[config.mk]
export PLATFORM = asap7
export DESIGN_NAME = uart_tx_fifo
export DESIGN_NICKNAME = d
export VERILOG_FILES = /design/src/rtl/serial_pkg.sv /design/src/rtl/byte_fifo.sv /design/src/rtl/uart_tx_fifo.sv
export SDC_FILE = /design/constraint.sdc
export NUM_CORES = 1
export LEC_CHECK = 0
export BUFFER_PORTS_ARGS = -buffer_cell BUFx3_ASAP7_75t_R
export CORE_ASPECT_RATIO = 1.2
export CORE_MARGIN = 1
export CORE_UTILIZATION = 63
export CORNER = WC
export CTS_CLUSTER_DIAMETER = 40
export DETAILED_ROUTE_END_ITERATION = 16
export MAX_ROUTING_LAYER = M5
export PLACE_DENSITY = 0.92
export SLEW_MARGIN = 20
export SYNTH_ARGS = -nofsm -noshare
export SYNTH_HDL_FRONTEND = slang
export SYNTH_SLANG_ARGS = --single-unit
[constraint.sdc]
# times in ps, capacitances in fF
create_clock -name clk -period 1180 [get_ports clk]
set_input_delay 236 -clock clk [delete_from_list [all_inputs] [get_ports clk]]
set_output_delay 236 -clock clk [all_outputs]
set_load 2 [all_outputs]
[src/rtl/serial_pkg.sv]
// rtl/serial_pkg.sv - shared UART state encoding and framing constants for the serial front-end
package serial_pkg;

  typedef enum logic [1:0] {
    IDLE  = 2'b00,
    START = 2'b01,
    DATA  = 2'b10,
    STOP  = 2'b11
  } uart_state_t;

  localparam int UART_DATA_BITS            = 8;
  localparam int UART_DEFAULT_CLKS_PER_BIT = 434;

endpackage

[src/rtl/byte_fifo.sv]
// rtl/byte_fifo.sv - circular byte FIFO with registered full flag and occupancy count
module byte_fifo #(
  parameter int WIDTH = 8,
  parameter int DEPTH = 8
) (
  input  logic                     clk,
  input  logic                     reset,
  input  logic                     push,
  input  logic [WIDTH-1:0]         push_data,
  input  logic                     pop,
  output logic [WIDTH-1:0]         pop_data,
  output logic                     full,
  output logic                     empty,
  output logic [$clog2(DEPTH):0]   count
);

  localparam int AW = $clog2(DEPTH);
  localparam logic [AW:0] FULL_COUNT = (AW+1)'(DEPTH);

  logic [WIDTH-1:0] mem [DEPTH];
  logic [AW-1:0]    wr_ptr;
  logic [AW-1:0]    rd_ptr;
  logic [AW:0]      count_n;
  logic             do_push;
  logic             do_pop;

  // full is a flop, so a pop in the same cycle never rescues a push into a full FIFO
  assign do_push  = push && !full;
  assign do_pop   = pop && !empty;
  assign empty    = (count == '0);
  assign pop_data = mem[rd_ptr];

  always_comb begin
    count_n = count;
    if (do_push && !do_pop)
      count_n = count + 1'b1;
    else if (!do_push && do_pop)
      count_n = count - 1'b1;
  end

  always_ff @(posedge clk or negedge reset) begin
    if (!reset) begin
      wr_ptr <= '0;
      rd_ptr <= '0;
      count  <= '0;
      full   <= 1'b0;
    end else begin
      if (do_push)
        wr_ptr <= wr_ptr + 1'b1;
      if (do_pop)
        rd_ptr <= rd_ptr + 1'b1;
      count <= count_n;
      full  <= (count_n == FULL_COUNT);
    end
  end

  always_ff @(posedge clk) begin
    if (do_push)
      mem[wr_ptr] <= push_data;
  end

endmodule

[src/rtl/uart_tx_fifo.sv]
// rtl/uart_tx_fifo.sv - buffered 8N1 UART transmitter: byte FIFO feeding a start/data/stop serialiser
module uart_tx_fifo
  import serial_pkg::*;
#(
  parameter int CLKS_PER_BIT = UART_DEFAULT_CLKS_PER_BIT,
  parameter int FIFO_DEPTH   = 8
) (
  input  logic                          clk,
  input  logic                          reset,
  input  logic [UART_DATA_BITS-1:0]     tx_data,
  input  logic                          tx_enable,
  output logic                          tx_ready,
  output logic                          tx,
  output logic                          tx_busy,
  output logic [$clog2(FIFO_DEPTH):0]   fifo_count
);

  localparam int CW = $clog2(CLKS_PER_BIT);
  localparam int IW = $clog2(UART_DATA_BITS);
  localparam logic [CW-1:0] BAUD_LAST = CW'(CLKS_PER_BIT - 1);
  localparam logic [IW-1:0] IDX_LAST  = IW'(UART_DATA_BITS - 1);

  uart_state_t               state, state_n;
  logic [CW-1:0]             cnt, cnt_n;
  logic [IW-1:0]             idx, idx_n;
  logic [UART_DATA_BITS-1:0] shift, shift_n;
  logic [UART_DATA_BITS-1:0] pop_data;
  logic                      pop;
  logic                      fifo_full;
  logic                      fifo_empty;
  logic                      tx_n;
  logic                      baud_last;

  byte_fifo #(
    .WIDTH (UART_DATA_BITS),
    .DEPTH (FIFO_DEPTH)
  ) u_fifo (
    .clk       (clk),
    .reset     (reset),
    .push      (tx_enable),
    .push_data (tx_data),
    .pop       (pop),
    .pop_data  (pop_data),
    .full      (fifo_full),
    .empty     (fifo_empty),
    .count     (fifo_count)
  );

  assign tx_ready  = !fifo_full;
  assign tx_busy   = (state != IDLE) || !fifo_empty;
  assign baud_last = (cnt == BAUD_LAST);

  always_comb begin
    state_n = state;
    cnt_n   = cnt + 1'b1;
    idx_n   = idx;
    shift_n = shift;
    pop     = 1'b0;
    case (state)
      IDLE: begin
        cnt_n = '0;
        if (!fifo_empty) begin
          pop     = 1'b1;
          shift_n = pop_data;
          state_n = START;
        end
      end
      START: begin
        if (baud_last) begin
          cnt_n   = '0;
          idx_n   = '0;
          state_n = DATA;
        end
      end
      DATA: begin
        if (baud_last) begin
          cnt_n   = '0;
          shift_n = shift >> 1;
          if (idx == IDX_LAST)
            state_n = STOP;
          else
            idx_n = idx + 1'b1;
        end
      end
      STOP: begin
        // chaining straight into START keeps queued bytes gap-free on the line
        if (baud_last) begin
          cnt_n = '0;
          if (!fifo_empty) begin
            pop     = 1'b1;
            shift_n = pop_data;
            state_n = START;
          end else begin
            state_n = IDLE;
          end
        end
      end
      default: state_n = IDLE;
    endcase

    // line level is decided from the next state so tx can come straight off a flop
    case (state_n)
      START:   tx_n = 1'b0;
      DATA:    tx_n = shift_n[0];
      default: tx_n = 1'b1;
    endcase
  end

  always_ff @(posedge clk or negedge reset) begin
    if (!reset) begin
      state <= IDLE;
      cnt   <= '0;
      idx   <= '0;
      shift <= '0;
      tx    <= 1'b1;
    end else begin
      state <= state_n;
      cnt   <= cnt_n;
      idx   <= idx_n;
      shift <= shift_n;
      tx    <= tx_n;
    end
  end

endmodule

## Word level (Yosys, flattened, before mapping)

Memory sizes are Yosys's and may differ from the RTL's.
Cells that the tools add are included.
W data, S select, Z words.

- Reduce and logical (&&, ||, !) cells: 17
- $add $sub $neg: 6
- Mux-type cells: 25
- Equality and inequality tests: 12

Operator list:

| operator | number |
|---|---|
| $mux W8 | 3 |
| $pmux W8 S3 | 1 |
| $pmux W9 S2 | 1 |
| $mux W2 | 5 |
| $add A3 B1 Y3 const B | 3 |
| $add A9 B1 Y9 const B | 1 |
| $eq A9 B9 Y1 const B | 1 |
| $mux W3 | 3 |
| $mux W9 | 1 |
| $mux W4 | 2 |
| $ne A2 B2 Y1 const B | 4 |
| $pmux W2 S4 | 1 |
| $eq A2 B2 Y1 const B | 3 |
| $pmux W3 S2 | 1 |
| $mux W1 | 5 |
| $add A4 B1 Y4 const B | 1 |
| $eq A2 B1 Y1 const B | 2 |
| $eq A4 B4 Y1 const B | 1 |
| $logic_and A1 B1 Y1 | 4 |
| $logic_not A1 Y1 | 4 |
| $logic_not A4 Y1 | 1 |
| $pmux W1 S2 | 2 |
| $reduce_and A4 Y1 | 1 |
| $reduce_bool A2 Y1 | 2 |
| other kinds (7) | 7 |

- Output and inout bits: 7
- Memories kept: 1
- Bits in registers: 34
- Bits of input ports: 11
- Logic and storage cells: 71
- Memory bits (writable): 64

Memories:

| name | depth | bits a word | read ports | clocked after memory_dff | write ports | RTL line | source |
|---|---|---|---|---|---|---|---|
| u_fifo.mem | 8 | 8 | 1 | 0 | 1 | byte_fifo.sv:20 | `logic [WIDTH-1:0] mem [DEPTH];` |

## Longest topological paths before layout

Gate-level depths: netlist of the first run.

- Depth in word-level cells: 9
- Depth in mapped cells: 10
- Depth with buffers taken out: 7

## Hierarchy

Synthesis of the first run repeated with hierarchy kept, for this count alone.

- Cell total of the unflattened synthesis: 561
- Area, all modules: 74.985 um^2

By module, submodules not included:

| module | sequential area each (um^2) | times used | area an instance (um^2) | cells an instance |
|---|---|---|---|---|
| byte_fifo | 22.832 | 1 | 53.523 | 406 |
| uart_tx_fifo | 8.719 | 1 | 21.462 | 155 |

## Worst setup path before layout of the first run

Ideal clock, no wire load.

- Kind: input-to-reg
- From: in tx_enable
- To: mem u_fifo.mem[7][6]
- Cell stages on the path: 7
- Path slack: 648.6 ps
- Arrival: 503.0 ps
- Buffers on the path: 2
- Required time: 1151.6 ps
- Library setup time: 28.4 ps
- Path through: NAND2x1 OR3x1 OR2x2 BUFx2 BUFx2 NAND2x1 OA21x2

- Word-level cells in the longest chain between the ends: 3

RTL lines:

| element | RTL line | source |
|---|---|---|
| start: declaration | uart_tx_fifo.sv:11 | `input logic tx_enable,` |
| $logic_and A1 B1 Y1 | byte_fifo.sv:28 | `assign do_push = push && !full;` |
| $mux W1 | byte_fifo.sv:58 | `if (do_push)` |
| $mux W1 (implied by the code) | byte_fifo.sv:59 | `mem[wr_ptr] <= push_data;` |
| end: declaration | byte_fifo.sv:20 |  |

Every way passes these cells.

## Worst setup path in the final report of the first run

- From: reg u_fifo.count[3]
- To: out tx_busy

- Word-level cells in the longest chain between the ends: 3

RTL lines:

| element | RTL line | source |
|---|---|---|
| start: declaration | byte_fifo.sv:14 | `output logic [$clog2(DEPTH):0] count` |
| start signal: assignment | byte_fifo.sv:52 | `count <= count_n;` |
| $logic_not A4 Y1 | byte_fifo.sv:30 | `assign empty = (count == '0);` |
| $logic_not A1 Y1 | uart_tx_fifo.sv:50 | `assign tx_busy = (state != IDLE) \|\| !fifo_empty;` |
| $logic_or A1 B1 Y1 | uart_tx_fifo.sv:50 |  |
| end: declaration | uart_tx_fifo.sv:14 | `output logic tx_busy,` |

Every way passes these cells.

==> results_dict.tcl, run 1 <==
set metrics [dict create \
    status "complete, no violations" \
    die_h_um 13.6 \
    core_region_area_um2 109 \
    root_buffer "BUFx4" \
    power_density_nw_per_um2 3890 \
    syn_area_per_cell_um2 0.133 \
    combPwrFrac 0.363 \
    rsz0062_at_grt "false" \
    nets 570 \
    max_freq_ghz 1.56 \
    area.growth.synth_to_final_pct 5.93 \
    yosys.area.top_type "DFFHQNx1" \
    setup_violations 0 \
    path_delay_family "simple AND/OR/NAND/NOR gates" \
    leakagePower_nw 792 \
    p_int_w 0.000198 \
    ioPinCount 18 \
    grt-ovfl-total 0 \
    cp_max_fo 10 \
    crit_chain "AND4x2 -> AND3x1 -> INVx1 -> BUFx3" \
    power_switching_share 0.313 \
    cts_buffers 9 \
    pwr-share-clk 0.132 \
    rr_worst_depth 7 \
    dpl_worst_slack_ps 558 \
    dp_hpwl_um 812 \
    htree_levels 3 \
    finalHoldViolCount 0 \
    cts_tree "built" \
    die_area_um2 158 \
    setup_slack_ps 538 \
    synth.cell_area_um2 70.3 \
    ys.flop_type "DFFHQNx1" \
    dr.pass1.iters 4 \
    setup-tns-final_ps 0 \
    grt_pass1_vias 4143 \
    cts.path.max_buffers 2 \
    vias 4468 \
    critPathKind "reg2out" \
    worstSetupEndpointType "output pin" \
    clock-sinks 98 \
    cts_resized 0 \
    synth-seq-area-share 0.449 \
    post-synth-top-count-cell "NAND2x1" \
    clkTransAtPathRegs_ps 42 \
    diodes 0 \
    synth_top_cell_area_share 0.266 \
    peakVddDrop_mv 1.82 \
    pwr-share-seq 0.506 \
    fin_area_um2 74.4 \
    num_rows 42 \
    relSlewSlack 0.211 \
    ys_types 41 \
    clk_latency_ps 95 \
    hp-class "reg2reg" \
    start_util 0.645 \
    holdPathStages 1 \
    drv_slew 0 \
    io_buffers 17 \
    cp_slowest_stage_delay_ps 123 \
    switchingPower_w 0.0000905 \
    postCtsSetupBuffers 0 \
    vias_per_cell 6.91 \
    worst_slew_pin_slew_ps 252 \
    synthArstFlopShare 0.347 \
    fillers 520 \
    critPathSlowestCell "DFFASRHQNx1" \
    cp-start-kind "flip-flop" \
    drc 0 \
    wl_per_cell_um 1.80 \
    antenna_left 0 \
    cts_hold_buf 0 \
    grt_max_degree 42 \
    grt_pass1_wl_mm 1.92 \
    gp_congestion 0.624 \
    place_area_um2 72.8 \
    synth_seq_cells 98 \
    synth_cells 529 \
    first_iter_violations 83 \
    yosys_warnings 1 \
    globalRouteTotalUtil 0.121 \
    skew_ps 7.20 \
    synth_commonest_cells "NAND2x1, DFFHQNx1, INVx1, AO21x1, NOR2x1" \
    die_w_um 11.6 \
    critical_path_required_ps 944 \
    yosys-top-cells-area "DFFHQNx1, DFFASRHQNx1, NAND2x1, AO21x1, OA211x2" \
    cap_violations 0 \
    fin_crit_sh 0.544 \
    drt-total-wl_mm 1.17 \
    crit_cells 4 \
    crit_buf_inv 2 \
    final_layout_size_suffix_gt1_frac 0.252 \
    worstPathArrival_ps 406 \
    fin_crit_ps 642 \
]
state kept, by name, summed over array words and instances, names as in the netlist:
register	cells
idx	3
u_fifo.count	4
u_fifo.full	1
state	2
tx	1
cnt	9
shift	8
u_fifo.mem	64
u_fifo.rd_ptr	3
u_fifo.wr_ptr	3
final cells by class:
type | instances | area, um^2 | area share
multi-input combinational | 334 | 33.0 | 0.443
sequential | 98 | 31.6 | 0.424
inverter | 61 | 2.68 | 0.0360
tap | 84 | 2.45 | 0.0329
timing repair buffer | 21 | 1.90 | 0.0255
tie | 34 | 1.49 | 0.0200
clock buffer | 12 | 1.18 | 0.0159
clock inverter | 3 | 0.219 | 0.00294
routing by layer:
metal | routed length (um) | vias up | track usage
M3 | 635 | 200 | 0.210
M4 | 76 | 27 | 0.0142
M1 | - | 1780 | -
M6 | 0 | 0 | -
M7 | 0 | - | -
M5 | 30 | 0 | 0.0291
M2 | 423 | 2461 | 0.196
per-stage QoR:
stage | power [W] | std cells | hold WS, ps | util
after global routing | 0.000299 | 647 | 96.6 | 0.683
after floorplan | 0.000241 | 562 | 88.3 | -
after detailed placement | 0.000253 | 630 | 91.8 | 0.668
after global placement | 0.000250 | 630 | 92.7 | 0.668
after CTS | 0.000289 | 645 | 92.0 | 0.680
final | 0.000289 | 647 | 92.8 | 0.683
layout by cell type (no fill, tap or decap), types with 6 or more instances in the layout:
master | synthesis | final
OR2x2 | 6 | 6
BUFx4 | 0 | 9
NOR2x1 | 40 | 40
XNOR2x2 | 10 | 10
INVx1 | 60 | 60
DFFHQNx1 | 64 | 64
AND2x2 | 8 | 8
AO21x1 | 51 | 51
OA21x2 | 32 | 32
DFFASRHQNx1 | 34 | 34
TIEHIx1 | 1 | 34
OA211x2 | 34 | 34
NAND2x1 | 69 | 69
BUFx3 | 2 | 17
AND3x1 | 16 | 16
OR3x1 | 25 | 25
power by group through the flow:
stage          logic [W]  registers [W]  clock network, W
6_report        0.000105       0.000146         0.0000381
5_1_grt         0.000110       0.000148         0.0000404
4_1_cts         0.000104       0.000146         0.0000380
3_5_place_dp    0.000104       0.000149                 0
3_3_place_gp    0.000102       0.000148                 0
2_1_floorplan  0.0000956       0.000146                 0
cells by family after synthesis:
| family | Yosys count | synth area share |
|---|---|---|
| buffers and inverters | 96 | 0.0811 |
| XOR/XNOR | 12 | 0.0274 |
| AND/OR/NAND/NOR | 185 | 0.239 |
| flip-flops | 98 | 0.449 |
| AO/OA/AOI/OAI | 137 | 0.203 |
| other | 1 | 0.000623 |
path summary, 6_finish.rpt:
kind,startpoint,end,slack (ps)
max,u_fifo.count[3],tx_busy,538
min,idx[2],idx[2],93
max reg2reg,u_fifo.rd_ptr[0],tx,544
min reg2reg,idx[2],idx[2],93
max in group asynchronous,reset,tx,942
min in group asynchronous,reset,u_fifo.count[2],156
Power figures use the tool's default switching activity.
==> run 2: changes to the inputs <==
- CORE_UTILIZATION: 63 -> 56
- PLACE_DENSITY: 0.92 -> 0.87
- clock period: 1180 -> 560 ps (I/O delays scaled with it)
==> run 2 against run 1 <==
  * Total power up 120%
  * Non-clock buffer count rose by 10
  * Critical path depth unchanged
  * Worst hold slack lost 67 ps
  * Sequential share of layout area decreased by 1.1 points
  * Count of clock-buffer cells in the layout increased by 1
  * Die area increased by 10%
  * Critical path type unchanged
  * Largest power group unchanged
==> results_dict.tcl, run 2 (same netlist as run 1, synthesis figures left out) <==
set metrics [dict create \
    status "complete, no violations" \
    antenna_left 0 \
    area.growth.synth_to_final_pct 8.76 \
    fillers 587 \
    cp-start-kind "flip-flop" \
    peakVddDrop_mv 2.90 \
    clkTransAtPathRegs_ps 44 \
    die_h_um 14.3 \
    worstPathArrival_ps 413 \
    fin_crit_sh 0.937 \
    root_buffer "BUFx4" \
    globalRouteTotalUtil 0.110 \
    cp_slowest_stage_delay_ps 125 \
    switchingPower_w 0.000196 \
    regMostFlops "u_fifo.mem" \
    skew_ps 7.02 \
    worstSetupEndpointType "output pin" \
    place_inst 646 \
    dpl_worst_slack_ps 49.8 \
    dp_hpwl_um 838 \
    ioPinCount 18 \
    cp_max_fo 10 \
    die_w_um 12.2 \
    grt_max_degree 35 \
    grt_pass1_wl_mm 1.95 \
    layout_commonest_cell "NAND2x1" \
    cap_violations 0 \
    setup_violations 0 \
    critical_path_required_ps 448 \
    cts_hold_buf 0 \
    cts.path.max_buffers 2 \
    critPathSlowestCell "DFFASRHQNx1" \
    fin_crit_ps 525 \
    reg2reg_from "cnt[3]" \
    hp-class "in2async" \
    clk_latency_ps 97 \
    critPathKind "reg2out" \
    drv_slew 0 \
    wl_m2_um 436 \
    clock-sinks 98 \
    place_area_um2 73.8 \
    power_switching_share 0.303 \
    combPwrFrac 0.344 \
    diodes 0 \
    power_density_nw_per_um2 8450 \
    drt-total-wl_mm 1.18 \
    leakagePower_nw 839 \
    grt-ovfl-total 0 \
    r2r_setup_slack_ps 41 \
    max_freq_ghz 1.91 \
    first_iter_violations 108 \
    multi_input_area_um2 33.0 \
    dr.pass1.iters 2 \
    io_buffers 17 \
    rr_worst_depth 7 \
    num_rows 45 \
    grt_pass1_vias 4221 \
    cts_buffers 9 \
    dr_wl_m4_um 73 \
    worst_slew_pin_slew_ps 243 \
    p_int_w 0.000449 \
    vias 4525 \
    gp_congestion 0.582 \
    relSlewSlack 0.240 \
    drc 0 \
    largest_reg_flops 64 \
    start_util 0.570 \
    finalHoldViolCount 0 \
    nets 580 \
    top_regs "u_fifo.mem (64), cnt (9), shift (8)" \
    crit_chain "AND4x2 -> AND3x1 -> INVx1 -> BUFx3" \
    pwr-share-seq 0.476 \
    pwr-share-clk 0.180 \
    rr_endpoint "u_fifo.count[3]" \
    cts_tree "built" \
    setup_slack_ps 35.1 \
    cts_resized 0 \
    finalPower_w 0.000646 \
    seqCellArea_um2 31.6 \
    htree_levels 3 \
    layout_common_cells "NAND2x1, DFFHQNx1, INVx1" \
    wl_m3_um 652 \
    fin_area_um2 76.4 \
    core_region_area_um2 123 \
    final_layout_size_suffix_gt1_frac 0.267 \
    vias_per_cell 6.81 \
    die_area_um2 174 \
    rsz0062_at_grt "false" \
    postCtsSetupBuffers 0 \
    final_cells 664 \
    wl_per_cell_um 1.78 \
    setup-tns-final_ps 0 \
]
[run 2: layer usage]
layer  vias up  global-route usage  part of all wire
M2        2499               0.180              0.37
M1        1801                   -                 -
M3         203               0.187              0.55
M5           0              0.0226             0.018
M6           0                   -                 0
M4          22              0.0174             0.062
M7           -                   -                 0
[run 2: worst max-delay path: cells and delay by family (launching register included)]
kind,cells,cell delay [ps]
buffers and inverters,2,42
flip-flops,1,125
AND/OR/NAND/NOR,2,146
[run 2: power groups by stage]
stage	Sequential, W	Combinational (W)	Clock [W]
6_report	0.000307	0.000222	0.000117
5_1_grt	0.000311	0.000233	0.000122
4_1_cts	0.000307	0.000220	0.000117
3_5_place_dp	0.000313	0.000219	0
3_3_place_gp	0.000312	0.000215	0
2_1_floorplan	0.000307	0.000201	0
[run 2: how the worst max path moves through the flow]
stage / to / depth (start not counted) / from
after floorplan: tx / 9 / cnt[3]
after global placement: u_fifo.count[3] / 7 / cnt[3]
after detailed placement: u_fifo.count[3] / 7 / cnt[3]
after CTS: tx_busy / 4 / u_fifo.count[3]
after global routing: tx_busy / 4 / u_fifo.count[3]
final: tx_busy / 4 / u_fifo.count[3]
[run 2: final cells by class]
class,instances,area share
inverter,61,0.0351
tie,34,0.0195
sequential,98,0.413
multi-input combinational,334,0.431
clock buffer,13,0.0277
timing repair buffer,31,0.0355
tap,90,0.0343
clock inverter,3,0.00363
[run 2: stage by stage]
| step | hold slack, ps | util |
|---|---|---|
| floorplan | 69.2 | - |
| global placement | 93.6 | 0.598 |
| detailed placement | 96.3 | 0.598 |
| CTS | 29.0 | 0.618 |
| global route | 25.8 | 0.620 |
| finish | 25.5 | 0.620 |
